`src/rtl/rhd_cmd_if.sv`:
```
// rhd_cmd_if: host register-write and SPI command handshake bundle
//   host_wr_valid/ready, host_wr_addr[5:0], host_wr_data[7:0] : register-write push into the scheduler
//   cmd_valid/ready, cmd_data[15:0], cmd_slot[7:0], cmd_frame_start : command stream to the SPI engine
//   master = scheduler side, slave = host / SPI engine side
interface rhd_cmd_if;
  logic host_wr_valid;
  logic host_wr_ready;
  logic [5:0] host_wr_addr;
  logic [7:0] host_wr_data;
  logic cmd_valid;
  logic cmd_ready;
  logic [15:0] cmd_data;
  logic [7:0] cmd_slot;
  logic cmd_frame_start;
  modport master(
    input host_wr_valid, host_wr_addr, host_wr_data, cmd_ready,
    output host_wr_ready, cmd_valid, cmd_data, cmd_slot, cmd_frame_start
  );
  modport slave(
    output host_wr_valid, host_wr_addr, host_wr_data, cmd_ready,
    input host_wr_ready, cmd_valid, cmd_data, cmd_slot, cmd_frame_start
  );
endinterface

```
`src/rtl/rhd_cmd_scheduler.sv`:
```
// rhd_cmd_scheduler: RHD command sequencer for calibration, register writes and frame streaming
//   clk, rst (sync, active-high); start_record / stop_record / start_calib : one-cycle request pulses
//   bus : rhd_cmd_if.master (register-write FIFO push, command handshake to the SPI engine)
//   busy : not IDLE; frame_count : frames started since reset
module rhd_cmd_scheduler #(
  parameter int NUM_CH = 64,
  parameter int AUX_SLOTS = 3,
  parameter int WFIFO_DEPTH = 4
) (
  input  logic clk,
  input  logic rst,
  input  logic start_record,
  input  logic stop_record,
  input  logic start_calib,
  rhd_cmd_if.master bus,
  output logic busy,
  output logic [15:0] frame_count
);
  localparam int AW = WFIFO_DEPTH > 1 ? $clog2(WFIFO_DEPTH) : 1;
  localparam int CW = AW + 1;
  localparam logic [7:0] LAST = 8'(NUM_CH + AUX_SLOTS - 1);
  localparam logic [15:0] DUMMY = 16'hE800;
  localparam logic [15:0] CALIBRATE = 16'h5500;
  typedef enum logic [2:0] {IDLE, WRITE, CALIB, RECORD, STOPPING} state_t;
  state_t state;
  logic [13:0] mem [WFIFO_DEPTH];
  logic [AW-1:0] rptr, wptr, rptr_inc, wptr_inc;
  logic [CW-1:0] count;
  logic [7:0] slot, ns;
  logic [3:0] calib_cnt;
  logic [13:0] head_nx;
  logic [15:0] slot_cmd;
  logic aux_wr, xfer, push, pop, avail;
  assign xfer = bus.cmd_valid & bus.cmd_ready;
  assign push = bus.host_wr_valid & bus.host_wr_ready;
  assign pop = xfer & (state == WRITE | aux_wr);
  assign bus.host_wr_ready = count != CW'(WFIFO_DEPTH);
  assign rptr_inc = rptr == AW'(WFIFO_DEPTH - 1) ? '0 : rptr + AW'(1);
  assign wptr_inc = wptr == AW'(WFIFO_DEPTH - 1) ? '0 : wptr + AW'(1);
  // Next aux slot sees the FIFO as it stands after this cycle's pop; a same-cycle push is not yet visible.
  assign head_nx = mem[pop ? rptr_inc : rptr];
  assign avail = count != CW'(pop);
  assign ns = slot == LAST ? '0 : slot + 8'd1;
  assign slot_cmd = ns < 8'(NUM_CH) ? {2'b00, ns[5:0], 8'h00} : avail ? {2'b10, head_nx} : DUMMY;
  assign busy = state != IDLE;
  always_ff @(posedge clk) begin
    if (rst) begin
      rptr <= '0;
      wptr <= '0;
      count <= '0;
    end else begin
      if (push) begin
        mem[wptr] <= {bus.host_wr_addr, bus.host_wr_data};
        wptr <= wptr_inc;
      end
      if (pop) rptr <= rptr_inc;
      count <= count + CW'(push) - CW'(pop);
    end
  end
  always_ff @(posedge clk) begin
    if (rst) begin
      state <= IDLE;
      slot <= '0;
      calib_cnt <= '0;
      aux_wr <= 1'b0;
      frame_count <= '0;
      bus.cmd_valid <= 1'b0;
      bus.cmd_data <= '0;
      bus.cmd_slot <= '0;
      bus.cmd_frame_start <= 1'b0;
    end else begin
      case (state)
        IDLE: begin
          if (start_calib) begin
            state <= CALIB;
            calib_cnt <= '0;
            bus.cmd_valid <= 1'b1;
            bus.cmd_data <= CALIBRATE;
          end else if (start_record) begin
            state <= RECORD;
            slot <= '0;
            aux_wr <= 1'b0;
            bus.cmd_valid <= 1'b1;
            bus.cmd_data <= 16'h0000;
            bus.cmd_slot <= '0;
            bus.cmd_frame_start <= 1'b1;
          end else if (count != '0) begin
            state <= WRITE;
            bus.cmd_valid <= 1'b1;
            bus.cmd_data <= {2'b10, mem[rptr]};
          end
        end
        WRITE: begin
          if (xfer) begin
            state <= IDLE;
            bus.cmd_valid <= 1'b0;
            bus.cmd_data <= '0;
          end
        end
        CALIB: begin
          if (xfer && calib_cnt == 4'd9) begin
            state <= IDLE;
            bus.cmd_valid <= 1'b0;
            bus.cmd_data <= '0;
          end else if (xfer) begin
            calib_cnt <= calib_cnt + 4'd1;
            bus.cmd_data <= DUMMY;
          end
        end
        default: begin
          if (state == RECORD && stop_record) state <= STOPPING;
          if (xfer && slot == '0) frame_count <= frame_count + 16'd1;
          // A stop landing on the last-slot transfer ends the stream here instead of opening a new frame.
          if (xfer && slot == LAST && (state == STOPPING || stop_record)) begin
            state <= IDLE;
            slot <= '0;
            aux_wr <= 1'b0;
            bus.cmd_valid <= 1'b0;
            bus.cmd_data <= '0;
            bus.cmd_slot <= '0;
            bus.cmd_frame_start <= 1'b0;
          end else if (xfer) begin
            slot <= ns;
            aux_wr <= ns >= 8'(NUM_CH) && avail;
            bus.cmd_data <= slot_cmd;
            bus.cmd_slot <= ns;
            bus.cmd_frame_start <= ns == '0;
          end
        end
      endcase
    end
  end
endmodule

```
`src/flat_wrapper.sv`:
```
// flat-port wrapper written by rule: the top's interface ports become plain ports
module rhd_cmd_scheduler_flat 
#(
  parameter int NUM_CH = 64,
  parameter int AUX_SLOTS = 3,
  parameter int WFIFO_DEPTH = 4
)
  (clk, rst, start_record, stop_record, start_calib, busy, frame_count, bus_host_wr_valid, bus_host_wr_addr, bus_host_wr_data, bus_cmd_ready, bus_host_wr_ready, bus_cmd_valid, bus_cmd_data, bus_cmd_slot, bus_cmd_frame_start);
  rhd_cmd_if bus_i ();
  input  logic clk;
  input  logic rst;
  input  logic start_record;
  input  logic stop_record;
  input  logic start_calib;
  output logic busy;
  output logic [15:0] frame_count;
  input wire logic [$bits(bus_i.host_wr_valid)-1:0] bus_host_wr_valid;
  input wire logic [$bits(bus_i.host_wr_addr)-1:0] bus_host_wr_addr;
  input wire logic [$bits(bus_i.host_wr_data)-1:0] bus_host_wr_data;
  input wire logic [$bits(bus_i.cmd_ready)-1:0] bus_cmd_ready;
  output wire logic [$bits(bus_i.host_wr_ready)-1:0] bus_host_wr_ready;
  output wire logic [$bits(bus_i.cmd_valid)-1:0] bus_cmd_valid;
  output wire logic [$bits(bus_i.cmd_data)-1:0] bus_cmd_data;
  output wire logic [$bits(bus_i.cmd_slot)-1:0] bus_cmd_slot;
  output wire logic [$bits(bus_i.cmd_frame_start)-1:0] bus_cmd_frame_start;
  assign bus_i.host_wr_valid = bus_host_wr_valid;
  assign bus_i.host_wr_addr = bus_host_wr_addr;
  assign bus_i.host_wr_data = bus_host_wr_data;
  assign bus_i.cmd_ready = bus_cmd_ready;
  assign bus_host_wr_ready = bus_i.host_wr_ready;
  assign bus_cmd_valid = bus_i.cmd_valid;
  assign bus_cmd_data = bus_i.cmd_data;
  assign bus_cmd_slot = bus_i.cmd_slot;
  assign bus_cmd_frame_start = bus_i.cmd_frame_start;
  rhd_cmd_scheduler #(.NUM_CH(NUM_CH), .AUX_SLOTS(AUX_SLOTS), .WFIFO_DEPTH(WFIFO_DEPTH)) u_core (.clk(clk), .rst(rst), .start_record(start_record), .stop_record(stop_record), .start_calib(start_calib), .bus(bus_i), .busy(busy), .frame_count(frame_count));
endmodule
```
`config.mk`:
```
export PLATFORM = asap7
export DESIGN_NAME = rhd_cmd_scheduler_flat
export DESIGN_NICKNAME = d
export VERILOG_FILES = /design/src/rtl/rhd_cmd_if.sv /design/src/rtl/rhd_cmd_scheduler.sv /design/src/flat_wrapper.sv
export SDC_FILE = /design/constraint.sdc
export NUM_CORES = 1
export LEC_CHECK = 0
export ABC_CLOCK_PERIOD_IN_PS = 360
export BUFFER_PORTS_ARGS = -buffer_cell BUFx2_ASAP7_75t_R
export CORE_UTILIZATION = 55
export CORNER = BC
export DETAILED_ROUTE_END_ITERATION = 7
export HOLD_SLACK_MARGIN = 15.0
export PLACE_DENSITY = 0.83
export SLEW_MARGIN = 40
export SYNTH_ARGS = -nofsm -noshare
export SYNTH_HDL_FRONTEND = slang
export SYNTH_SLANG_ARGS = --single-unit
```
`constraint.sdc`:
```
# times in ps, capacitances in fF
create_clock -name clk -period 360 [get_ports clk]
set_input_delay 36 -clock clk [delete_from_list [all_inputs] [get_ports clk]]
set_output_delay 36 -clock clk [all_outputs]
set_load 2 [all_outputs]
```
Yosys cells after proc, flatten, opt, wreduce, memory -nomap -nowiden
Memory sizes are Yosys's and may differ from the RTL's. A register that Yosys moved wholly into a read port is not among the register bits.
Index checks and enable logic that the tools add are counted.
- bits in registers: 57
- RAM bits: 56
- logic and storage cells: 124
- memories kept: 1
- memories (name ; depth ; bits a word ; read ports ; clocked after Yosys merged registers in ; wr ports ; RTL line ; source):
    u_core.mem ; 4 ; 14 ; 2 ; 1 ; 1 ; rhd_cmd_scheduler.sv:26 ; logic [13:0] mem [WFIFO_DEPTH];
- add/subtract/negate cells: 7
- magnitude comparators: 2
- eq/ne operators: 19
- multiplexer cells: 53
- bitwise logic cells: 6
- reductions and logical operators: 25
- operators by type and width (cell ; count):
    16-bit 2-to-1 mux ; 9
    16-bit case mux with 3 select lines ; 1
    8-bit 2-to-1 mux ; 5
    3-bit 2-to-1 mux ; 7
    4-bit AND reduction ; 5
    1-bit 2-to-1 mux ; 17
    16-bit by 1-bit adder with 16-bit output (second input constant) ; 1
    8-bit zero test ; 2
    8-bit case mux with 2 select lines ; 1
    15-bit 2-to-1 mux ; 1
    4-bit 2-to-1 mux ; 3
    3-bit case mux with 3 select lines ; 1
    3-bit nonzero test ; 3
    8-bit by 1-bit adder with 8-bit output (second input constant) ; 1
    8-bit by 7-bit == test with 1-bit output (second input constant) ; 1
    8-bit by 7-bit >= comparator with 1-bit output (second input constant) ; 1
    8-bit by 7-bit < comparator with 1-bit output (second input constant) ; 1
    2-bit 2-to-1 mux ; 4
    2-bit != test (second input constant) ; 4
    4-bit case mux with 2 select lines ; 1
    4-bit nonzero test ; 2
    3-bit by 2-bit == test with 1-bit output (second input constant) ; 2
    1-bit logical AND ; 6
    2-bit by 1-bit != test with 1-bit output (second input constant) ; 3
    24 further kinds ; 30

Logic depth before layout (Yosys ltp)
Gate-level depths: netlist (run 1).
An unclocked memory read counts as a cell.
- depth in word-level cells: 10
- depth in mapped cells: 9
- depth with buffers taken out: 8

Worst setup path after synthesis (run 1)
OpenSTA, ideal clock, no wires.
- path kind: register to register
- start point: register u_core.state[1]
- end point: register u_core.count[2]
- library setup time: 15.0 ps
- arrival time: 234.3 ps
- required time: 345.0 ps
- slack: 110.7 ps
- stages on the path, launching flop included: 10
- cell sequence: DFFHQNx1 -> BUFx6f -> INVx1 -> OA31x2 -> BUFx2 -> OR3x1 -> FAx1 -> XNOR2x2 -> XNOR2x2 -> AND2x2
- cells in the longest elaborated chain, start to end: 4
- ends and longest elaborated chain (item ; RTL line ; source):
    from (decl) ; rhd_cmd_scheduler.sv:25 ; state_t state;
    from (signal assigned) ; rhd_cmd_scheduler.sv:62 ; state <= IDLE;
    from (signal assigned) ; rhd_cmd_scheduler.sv:75 ; state <= CALIB;
    from (signal assigned) ; rhd_cmd_scheduler.sv:80 ; state <= RECORD;
    3-bit by 1-bit == test with 1-bit output ; rhd_cmd_scheduler.sv:36 ; assign pop = xfer & (state == WRITE | aux_wr);
    1-bit bitwise OR ; rhd_cmd_scheduler.sv:36 ;
    1-bit AND ; rhd_cmd_scheduler.sv:36 ;
    3-bit by 1-bit subtractor with 3-bit output ; rhd_cmd_scheduler.sv:57 ; count <= count + CW'(push) - CW'(pop);
    to (signal assigned) ; rhd_cmd_scheduler.sv:57 ;
    to (decl) ; rhd_cmd_scheduler.sv:28 ; logic [CW-1:0] count;
Every way passes these cells.
A chain may end at the register's enable or synchronous reset.

Worst setup path after layout (run 1)
Ends and elaborated chain as after synthesis.

==> out/qor.csv, run 1 <==
stage;metric;value;unit
status;outcome;completed;
power;Clk pwr share;25.5;%
clocking;H-tree depth;4;
clocking;CTS Sinks;113;
global_routing;overflow left after global routing;0;
drt;Via density;7.45;
drt;drt pass-1 iters;4;
synth;asr flop ratio synth;0;%
drt;wire length per cell;1.94;um
drt;routed wire length;2060;um
power;internal power;1.81;mW
placement;IO buf count;64;
placement;Post-DP HPWL;1390;um
cells_and_area;n_diodes;0;
power;Leak;72.7;nW
setup_path;critical setup path kind;reg2reg;
drt;WL M2;830;um
setup_path;Crit Path Max Fanout;27;
drt;Iteration-0 DRC Markers;245;
synth;top area cells in the synthesized netlist;DFFHQNx1 33%, AO21x1 9.2%, OA211x2 7.2%, OA21x2 6.0%, NOR2x1 5.6%;
clocking;Root Buffer;BUFx4;
synth;dominant synthesized flop cell;DFFHQNx1;
sta;Setup TNS;0;ps
sta;actual slew at the worst max-slew pin;163;ps
clocking;Max Root-Sink Buffers;2;
sta;Tcrit/Tclk final;75.8;%
synth;Yosys top cell area share;32.5;%
floorplan;core footprint;179;um^2
synth;synth unique cells;37;
clocking;setup bufs post-CTS;0;
setup_path;CP arrival;324;ps
floorplan;die height;15.6;um
power;switching power;0.899;mW
cells_and_area;layout cell share with drive strength beyond 1;36.6;%
global_routing;first-pass GRT wire length;3280;um
sta;Final Slew Violations;0;
synth;Synth top cells by count;113 x DFFHQNx1, 112 x INVx1, 107 x AO21x1, 65 x NOR2x1, 64 x NAND2x1;
drt;via count;7901;
synth;Syn. warnings;1;
setup_path;CP Capture Type;flop;
drt;ANT nets after route;0;
global_routing;largest net degree at the start of global routing;78;
sta;minimum clock period;273;ps
synth;post-synthesis sequential area ratio;32.5;%
cells_and_area;fillcell total;899;
cells_and_area;nets;973;
synth;most frequent cell after synthesis;DFFHQNx1;
floorplan;Die Wd;15.6;um
power;Switching Fraction;33.2;%
sta;Final Setup Violations;0;
power;Flop pwr share;35.2;%
synth;#FFs+latches synth;113;
floorplan;Site Rows;49;
drt;residual DRC count;0;
power;peak supply drop;0.00640;V
synth;Post-Syn Area per Cell;0.118;um^2
synth;Post-Syn Instances;862;
clocking;Clock Latency Late Sink;65;ps
power;Power Density;23400;mW/mm^2
global_routing;GRT Overall Usage;10.2;%
power;Power, Total;2.71;mW
global_routing;vias in the first global route;6755;
setup_path;WP data required;412;ps
worst_hold_path;HP Class;in2reg;
drt;M4 WL post-DR;256;um
power;Comb power frac;39.3;%
setup_path;Setup crit start kind;flop;
floorplan;Starting Density;56.8;%
clocking;CTS buffer count;17;
floorplan;die area;243;um^2
synth;biggest area consumer among synthesized cells;DFFHQNx1;
sta;Final Skew;6.13;ps
synth;Post-Syn Nets;884;
sta;RSZ-0062 raised after global routing;no;
floorplan;# IOs;65;
clocking;CTS tree;done;
sta;Hold Vio Cnt, Final;0;
placement;Placer Congestion;0.569;
flow_run;max-cap viol count;0;
cells_and_area;synthesis-to-finish area growth;14.0;%
drt;wire length on M3;922;um
sta;Relative slew margins;49.1;%
sta;Max Clk Rate;3670;MHz
clocking;clock transition at the registers of the reported paths;11;ps
synth;cell area after synthesis;101;um^2
[registers in the layout, indices dropped and copies added, names as in the netlist, 2 cells and up]
register	cells
u_core.bus.cmd_slot	8
u_core.frame_count	16
u_core.rptr	2
u_core.mem	56
u_core.bus.cmd_data	16
u_core.state	3
u_core.calib_cnt	4
u_core.wptr	2
u_core.count	3
[cells by family after synthesis]
group                      count (synthesis)  synth area share (%)
AOI/OAI and AO/OA                        282                  30.9
xor gates and xnor gates                  14                  2.23
buffers and inverters                    178                  9.77
adders and majority gates                  1                 0.201
and+or+nand+nor                          274                  24.4
DFF                                      113                  32.5
[metrics by stage]
stage / utilization [%] / worst slack [ps] / hold WS [ps] / instances / instance area, um^2
2_1_floorplan: - / 111 / 37.2 / 862 / 101
6_report: 64.7 / 87.2 / 16.7 / 1061 / 116
4_1_cts: 64.6 / 88.4 / 15.5 / 1059 / 115
3_3_place_gp: 58.8 / 86.8 / 38.6 / 972 / 105
3_5_place_dp: 58.8 / 85.6 / 39.2 / 972 / 105
5_1_grt: 64.7 / 80.9 / 15.5 / 1061 / 116
[cell usage in the layout, fill, tap and decap left out, types with 7 or more instances in the layout]
| cell type | Yosys | routed |
|---|---|---|
| NAND2x1 | 64 | 64 |
| OA21x2 | 60 | 60 |
| OA211x2 | 63 | 63 |
| AOI21x1 | 10 | 10 |
| AND3x1 | 52 | 52 |
| BUFx3 | 5 | 12 |
| OA31x2 | 14 | 14 |
| DFFHQNx1 | 113 | 112 |
| OR2x2 | 7 | 7 |
| OR3x1 | 26 | 26 |
| AND2x2 | 23 | 23 |
| AND4x1 | 19 | 19 |
| OR5x1 | 7 | 7 |
| XNOR2x2 | 11 | 11 |
| BUFx2 | 57 | 123 |
| BUFx10 | 0 | 16 |
| NOR2x1 | 65 | 65 |
| OR4x1 | 7 | 7 |
| INVx1 | 112 | 112 |
| AO21x1 | 107 | 107 |
[path summary, 6_finish.rpt]
check	startpoint	end	slack, ps	cells after the start
worst max register to register	u_core.state[1]	u_core.count[2]	87	7
worst max-delay path	u_core.state[1]	u_core.count[2]	87	7
worst min-delay path	start_calib	u_core.bus.cmd_data[14]	17	4
worst min register to register	u_core.frame_count[12]	u_core.frame_count[12]	39	1
[layout make-up]
class                   instances  area (um^2)  area share, %
well taps                      98         2.86           2.47
clock inverters                 7        0.627          0.542
inverters                     114         5.02           4.34
multi-input cells             571         58.5           50.6
repair buffers                134         9.94           8.60
flip-flops and latches        113         33.0           28.5
clock buffers                  24         5.66           4.89
[per-layer routing]
layer / GRT usage [%] / part of all wire (%)
M2: 26.6 / 40
M3: 17.9 / 45
M4: 2.72 / 12
M5: 2.74 / 2.5
M6: 0 / 0
M7: 0 / 0
[power groups by stage]
stage,registers (mW),clock network (mW),logic (mW)
global placement,0.966,0,1.00
finish,0.953,0.689,1.06
CTS,0.952,0.691,1.05
floorplan,0.936,0,0.922
global route,0.963,0.709,1.11
detailed placement,0.966,0,1.01
[repair_timing]
action,4_1_cts,5_1_grt
hold buffers,56,2
gates resized for setup,0,0
endpoints found under the hold margin,65,7
[worst max-delay path, stage by stage, from the launching register on]
cell and delay [ps]:
DFFHQNx1 61, INVx1 36, OA31x2 47, OR3x1 33, FAx1 21, XNOR2x2 29
XNOR2x2 20, AND2x2 14
No activity file was read; power rests on OpenSTA's default activity.
==> inputs of run 2 (changes only) <==
--- a/config.mk
+++ b/config.mk
@@ -5,13 +5,14 @@
 export SDC_FILE = /design/constraint.sdc
 export NUM_CORES = 1
 export LEC_CHECK = 0
-export ABC_CLOCK_PERIOD_IN_PS = 360
+export ABC_AREA = 1
+export ABC_CLOCK_PERIOD_IN_PS = 235
 export BUFFER_PORTS_ARGS = -buffer_cell BUFx2_ASAP7_75t_R
 export CORE_UTILIZATION = 55
 export CORNER = BC
 export DETAILED_ROUTE_END_ITERATION = 7
 export HOLD_SLACK_MARGIN = 15.0
-export PLACE_DENSITY = 0.83
+export PLACE_DENSITY = 0.86
 export SLEW_MARGIN = 40
 export SYNTH_ARGS = -nofsm -noshare
 export SYNTH_HDL_FRONTEND = slang
==> constraint.sdc (replaced) <==
# times in ps, capacitances in fF
create_clock -name clk -period 235 [get_ports clk]
set_input_delay 23.5 -clock clk [delete_from_list [all_inputs] [get_ports clk]]
set_output_delay 23.5 -clock clk [all_outputs]
set_load 2 [all_outputs]
==> out/qor.csv, run 2 <==
stage;metric;value;unit
placement;Placer Congestion;0.585;
sta;Final Setup Violations;0;
global_routing;GRT Overall Usage;10.6;%
global_routing;first-pass GRT wire length;3210;um
synth;Yosys top cell area share;34.3;%
drt;ANT nets after route;0;
clocking;Max Root-Sink Buffers;2;
power;Leak;74.3;nW
floorplan;Site Rows;48;
cells_and_area;Largest regs;u_core.mem (56), u_core.bus.cmd_data (16), u_core.frame_count (16);
cells_and_area;layout cell share with drive strength beyond 1;33.4;%
synth;post-synthesis sequential area ratio;34.3;%
synth;Synth top cells by count;156 x AO21x1, 113 x DFFHQNx1, 108 x INVx1, 102 x NOR2x1, 63 x NAND2x1;
cells_and_area;area of the multi-input gates;54.9;um^2
worst_hold_path;HP Class;in2reg;
sta;Final Slew Violations;0;
floorplan;Die Wd;15.2;um
setup_path;Worst Setup SP;u_core.state[1];
synth;asr flop ratio synth;0;%
drt;Iteration-0 DRC Markers;114;
setup_path;r2r setup slk;5;ps
setup_path;WP depth;9;
clocking;# resized after CTS;0;
sta;actual slew at the worst max-slew pin;72.7;ps
sta;Relative slew margins;77.3;%
synth;Syn. warnings;1;
clocking;CTS Sinks;113;
cells_and_area;Finished Layout Cells;1094;
cells_and_area;commonest non-fill, non-tap cell in the layout;AO21x1;
drt;via count;7338;
clocking;clock transition at the registers of the reported paths;12;ps
setup_path;CP Capture Type;flop;
setup_path;Crit Path Max Fanout;12;
drt;drt pass-1 iters;4;
drt;M4 WL post-DR;196;um
sta;Max Clk Rate;4340;MHz
synth;most frequent cell after synthesis;AO21x1;
synth;cell area after synthesis;96.1;um^2
placement;Cells after DPL;983;
drt;Max Used Layer;M5;
setup_path;CP arrival;288;ps
synth;synth unique cells;32;
clocking;Root Buffer;BUFx4;
power;Flop pwr share;36.0;%
synth;dominant synthesized flop cell;DFFHQNx1;
power;Clk pwr share;26.0;%
cells_and_area;sequential cell area;33.0;um^2
drt;residual DRC count;0;
setup_path;Top cell by count, worst path;INVx2;
synth;top area cells in the synthesized netlist;DFFHQNx1 34%, AO21x1 14%, NOR2x1 9.3%, NAND2x1 5.7%, AND2x2 5.0%;
power;Power, Total;3.78;mW
cells_and_area;fillcell total;867;
setup_path;worst r2r dst;u_core.frame_count[10];
sta;RSZ-0062 raised after global routing;no;
floorplan;# IOs;65;
setup_path;Crit Reg-Reg Startpoint;u_core.state[1];
sta;Final Skew;4.01;ps
setup_path;Buf+Inv Stages, Crit Path;3;
setup_path;Setup crit start kind;flop;
flow_run;max-cap viol count;0;
global_routing;largest net degree at the start of global routing;32;
power;internal power;2.45;mW
clocking;CTS buffer count;17;
synth;Post-Syn Area per Cell;0.116;um^2
clocking;CTS tree;done;
global_routing;overflow left after global routing;0;
cells_and_area;fin util;68.3;%
placement;IO buf count;64;
sta;Hold Vio Cnt, Final;0;
sta;final hold slack;19.1;ps
drt;wire length per cell;1.77;um
cells_and_area;nets;1007;
power;peak supply drop;0.0107;V
setup_path;R2R cell count;9;
setup_path;critical setup path kind;reg2reg;
cells_and_area;synthesis-to-finish area growth;21.4;%
power;Switching Fraction;35.3;%
drt;wire length on M3;952;um
setup_path;Critical Path End;u_core.frame_count[10];
synth;#FFs+latches synth;113;
cells_and_area;max FFs per register;56;
cells_and_area;Largest Register;u_core.mem;
drt;routed wire length;1940;um
floorplan;die height;15.2;um
power;switching power;1.34;mW
status;outcome;completed;
power;Power Density;32400;mW/mm^2
sta;minimum clock period;230;ps
global_routing;vias in the first global route;6905;
sta;Setup TNS;0;ps
cells_and_area;commonest non-fill, non-tap cells in the layout;156 x AO21x1, 143 x BUFx2, 113 x DFFHQNx1;
synth;Post-Syn Nets;851;
synth;Post-Syn Instances;829;
setup_path;Cell Chain, Critical Path;BUFx3, AO21x2, INVx2, NAND2x1, NOR2x2, INVx2, NOR2x1, AO21x1, AND2x2;
setup_path;WP data required;293;ps
setup_path;Crit path max-delay family;simple AND/OR/NAND/NOR gates;
synth;biggest area consumer among synthesized cells;DFFHQNx1;
power;Comb power frac;38.0;%
setup_path;slowest library cell on the worst path;DFFHQNx1;
floorplan;Starting Density;56.3;%
placement;Post-DP HPWL;1360;um
drt;Via density;6.71;
clocking;H-tree depth;4;
floorplan;core footprint;171;um^2
cells_and_area;n_diodes;0;
floorplan;die area;232;um^2
sta;Tcrit/Tclk final;98.0;%
setup_path;Max stage delay on crit path;56;ps
clocking;Clock Latency Late Sink;63;ps
drt;WL M2;748;um
## run 2: layout make-up
cell class / instances / share of cell area [%]
timing repair buffer: 177 / 11.9
clock inverter: 13 / 2.27
clock buffer: 19 / 3.64
inverter: 117 / 4.51
sequential: 113 / 28.2
tap: 96 / 2.40
multi-input combinational: 559 / 47.1
## run 2: what timing repair did
action,in CTS,in global routing
endpoints found under the hold margin,82,1
setup buffers,0,0
endpoints found under the setup margin,0,0
hold buffers,78,1
## run 2: cell families (layout without fill, tap and decap cells)
| kind of cell | count (synthesis) | in the layout | share of synthesized area [%] |
|---|---|---|---|
| adder cells (fa/ha/maj) | 1 | 1 | 0.212 |
| buffers and inverters | 157 | 326 | 8.61 |
| flip-flops | 113 | 113 | 34.3 |
| AO/OA/AOI/OAI | 267 | 267 | 27.5 |
| XOR/XNOR | 17 | 17 | 2.84 |
| AND/OR/NAND/NOR | 274 | 274 | 26.5 |
## run 2: per-layer routing
| metal | vias up | track usage (%) |
|---|---|---|
| M7 | - | 0 |
| M6 | 0 | 0 |
| M5 | 0 | 2.48 |
| M4 | 41 | 2.80 |
| M3 | 421 | 21.4 |
| M2 | 3884 | 24.8 |
| M1 | 2992 | - |
## run 2: how the worst min path moves through the flow
stage,depth (start not counted),startpoint,endpoint
floorplan,1,bus_host_wr_addr[2],u_core.mem[3][10]
global placement,1,u_core.frame_count[5],u_core.frame_count[5]
detailed placement,1,u_core.frame_count[5],u_core.frame_count[5]
CTS,5,start_calib,u_core.state[1]
global route,5,stop_record,u_core.state[2]
finish,5,stop_record,u_core.state[2]
## run 2: worst register-to-register path: cells and delay by family, from the launching register on
| family | cells | stage delay [ps] |
|---|---|---|
| and+or+nand+nor | 4 | 68 |
| DFF | 1 | 56 |
| AOI/OAI and AO/OA | 2 | 42 |
| buffers and inverters | 3 | 61 |
## run 2: through the flow
| stage | setup WS, ps | instance area (um^2) |
|---|---|---|
| finish | 4.81 | 117 |
| global route | 0.979 | 117 |
| CTS | 9.36 | 117 |
| detailed placement | 9.54 | 104 |
| global placement | 12.7 | 104 |
| floorplan | 2.86 | 96.1 |
## run 2: power by group through the flow
stage / sequential [mW] / clock (mW) / combinational [mW]
2_1_floorplan: 1.35 / 0 / 1.18
3_3_place_gp: 1.38 / 0 / 1.35
3_5_place_dp: 1.38 / 0 / 1.36
4_1_cts: 1.36 / 0.986 / 1.43
5_1_grt: 1.38 / 1.01 / 1.50
6_report: 1.36 / 0.983 / 1.44
==> inputs of run 3 (changes only) <==
--- a/config.mk
+++ b/config.mk
@@ -6,8 +6,8 @@
 export NUM_CORES = 1
 export LEC_CHECK = 0
 export ABC_AREA = 1
-export ABC_CLOCK_PERIOD_IN_PS = 235
 export BUFFER_PORTS_ARGS = -buffer_cell BUFx2_ASAP7_75t_R
+export CORE_MARGIN = 1.2
 export CORE_UTILIZATION = 55
 export CORNER = BC
 export DETAILED_ROUTE_END_ITERATION = 7
==> out/qor.csv, run 3 (synthesized netlist as in run 2, its figures left out) <==
stage;metric;value;unit
status;outcome;completed;
worst_hold_path;Hold Path Stages;4;
cells_and_area;layout cell share with drive strength beyond 1;33.8;%
global_routing;overflow left after global routing;0;
setup_path;Setup crit start kind;flop;
drt;Via density;6.76;
floorplan;# IOs;65;
power;internal power;2.49;mW
global_routing;GRT Overall Usage;9.99;%
power;Power, Total;3.79;mW
clocking;clock transition at the registers of the reported paths;12;ps
floorplan;die area;244;um^2
cells_and_area;commonest non-fill, non-tap cell in the layout;AO21x1;
clocking;CTS buffer count;17;
floorplan;Site Rows;48;
global_routing;first-pass GRT wire length;3190;um
setup_path;Crit Path Max Fanout;5;
sta;Setup TNS;0;ps
drt;residual DRC count;0;
setup_path;critical setup path kind;reg2reg;
global_routing;largest net degree at the start of global routing;30;
clocking;Clock Latency Late Sink;63;ps
drt;via count;7412;
cells_and_area;nets;1010;
cells_and_area;synthesis-to-finish area growth;20.7;%
worst_hold_path;HP Class;in2reg;
clocking;Root Buffer;BUFx4;
setup_path;WP data required;292;ps
setup_path;Cell Chain, Critical Path;INVx2, NOR2x1, AND2x2, AND2x2, AND3x1, NOR2x1, NOR2x1, NAND2x2, AND2x2, OA21x2, BUFx2;
power;Comb power frac;38.8;%
sta;Relative slew margins;77.6;%
cells_and_area;Largest regs;u_core.mem (56), u_core.bus.cmd_data (16), u_core.frame_count (16);
cells_and_area;Largest Register;u_core.mem;
floorplan;Starting Density;56.3;%
drt;M4 WL post-DR;203;um
floorplan;die height;15.6;um
clocking;CTS tree;done;
setup_path;CP arrival;287;ps
drt;WL M2;731;um
sta;Final Slew Violations;0;
setup_path;R2R cell count;11;
sta;minimum clock period;230;ps
clocking;H-tree depth;4;
drt;ANT nets after route;0;
placement;IO buf count;64;
power;Switching Fraction;34.3;%
sta;Tcrit/Tclk final;97.8;%
power;peak supply drop;0.00896;V
cells_and_area;fin util;67.9;%
cells_and_area;max FFs per register;56;
flow_run;max-cap viol count;0;
drt;Max Used Layer;M5;
power;Power Density;32600;mW/mm^2
power;Flop pwr share;35.8;%
drt;wire length per cell;1.78;um
setup_path;WP depth;11;
power;switching power;1.30;mW
clocking;CTS Sinks;113;
global_routing;vias in the first global route;6834;
setup_path;CP Capture Type;flop;
setup_path;Crit path max-delay family;simple AND/OR/NAND/NOR gates;
sta;actual slew at the worst max-slew pin;71.8;ps
floorplan;Die Wd;15.6;um
placement;Post-DP HPWL;1400;um
clocking;Max Root-Sink Buffers;2;
placement;Placer Congestion;0.577;
setup_path;slowest library cell on the worst path;DFFHQNx1;
power;Clk pwr share;25.4;%
power;Leak;74.6;nW
setup_path;Max stage delay on crit path;48;ps
drt;routed wire length;1950;um
sta;Max Clk Rate;4350;MHz
floorplan;core footprint;171;um^2
setup_path;Buf+Inv Stages, Crit Path;2;
sta;Final Setup Violations;0;
cells_and_area;commonest non-fill, non-tap cells in the layout;156 x AO21x1, 142 x BUFx2, 113 x DFFHQNx1;
sta;Final Skew;4.70;ps
cells_and_area;n_diodes;0;
sta;Hold Vio Cnt, Final;0;
drt;drt pass-1 iters;4;
drt;Iteration-0 DRC Markers;146;
sta;RSZ-0062 raised after global routing;no;
drt;wire length on M3;974;um
==> run 3: changes by cell type in the layout (fill, tap and decap cells not counted) <==
cell	before	now
BUFx3	26	31
BUFx12	0	1
BUFx2	143	142
INVx5	2	3
NAND2x1	63	62
INVx8	1	0
BUFx6f	8	7
NAND2x2	5	6
AND3x2	0	1
INVx6	5	4
BUFx4f	0	2
CKINVDCx6p67	4	0
INVx3	1	3
AND3x1	22	21
==> run 3: metrics by stage <==
| step | hold slack, ps | area (um^2) | setup slack, ps | instances |
|---|---|---|---|---|
| after floorplan | 27.1 | 96.1 | 2.86 | 829 |
| after global placement | 38.5 | 104 | 11.6 | 986 |
| after detailed placement | 38.8 | 104 | 6.84 | 986 |
| after CTS | 15.2 | 116 | 3.09 | 1093 |
| after global routing | 15.4 | 116 | 0.253 | 1097 |
| final | 15.6 | 116 | 5.19 | 1097 |
==> run 3: worst paths after layout <==
kind                            endpoint                   start  slack (ps)
setup / recovery         u_core.state[1]  u_core.bus.cmd_slot[0]           5
hold / removal    u_core.frame_count[15]                     rst          16
setup reg to reg         u_core.state[1]  u_core.bus.cmd_slot[0]           5
hold reg to reg    u_core.frame_count[5]   u_core.frame_count[5]          39
==> run 3: repair_timing <==
item                       in CTS  in global routing
setup endpoints to repair       0                  9
setup buffers                   0                  1
hold endpoints to repair       82                  5
hold buffers                   75                  3
resized for setup               0                  2
==> run 3: power by group through the flow <==
stage          Combinational, mW  Clock, mW  Sequential (mW)
2_1_floorplan               1.18          0             1.35
3_3_place_gp                1.36          0             1.37
3_5_place_dp                1.37          0             1.38
4_1_cts                     1.45      0.966             1.35
5_1_grt                     1.53      0.995             1.37
6_report                    1.47      0.963             1.36
==> run 3: worst min-delay path, cell delays in order <==
cell and delay [ps]:
BUFx2 10, BUFx2 14, BUFx3 30, AOI21x1 10
==> run 3: layout make-up <==
type | instances | area, um^2
repair buffers | 180 | 14.1
clock inverters | 10 | 1.24
multi-input cells | 559 | 55.0
well taps | 96 | 2.80
inverters | 117 | 5.26
fillers | 850 | 54.7
flip-flops and latches | 113 | 33.0
clock buffers | 22 | 4.71
==> run 3: metal layers <==
| layer | up-vias | GRT usage [%] |
|---|---|---|
| M1 | 2998 | - |
| M2 | 3877 | 23.0 |
| M3 | 491 | 20.6 |
| M4 | 46 | 2.73 |
| M5 | 0 | 2.02 |
| M6 | 0 | 0 |
| M7 | - | 0 |
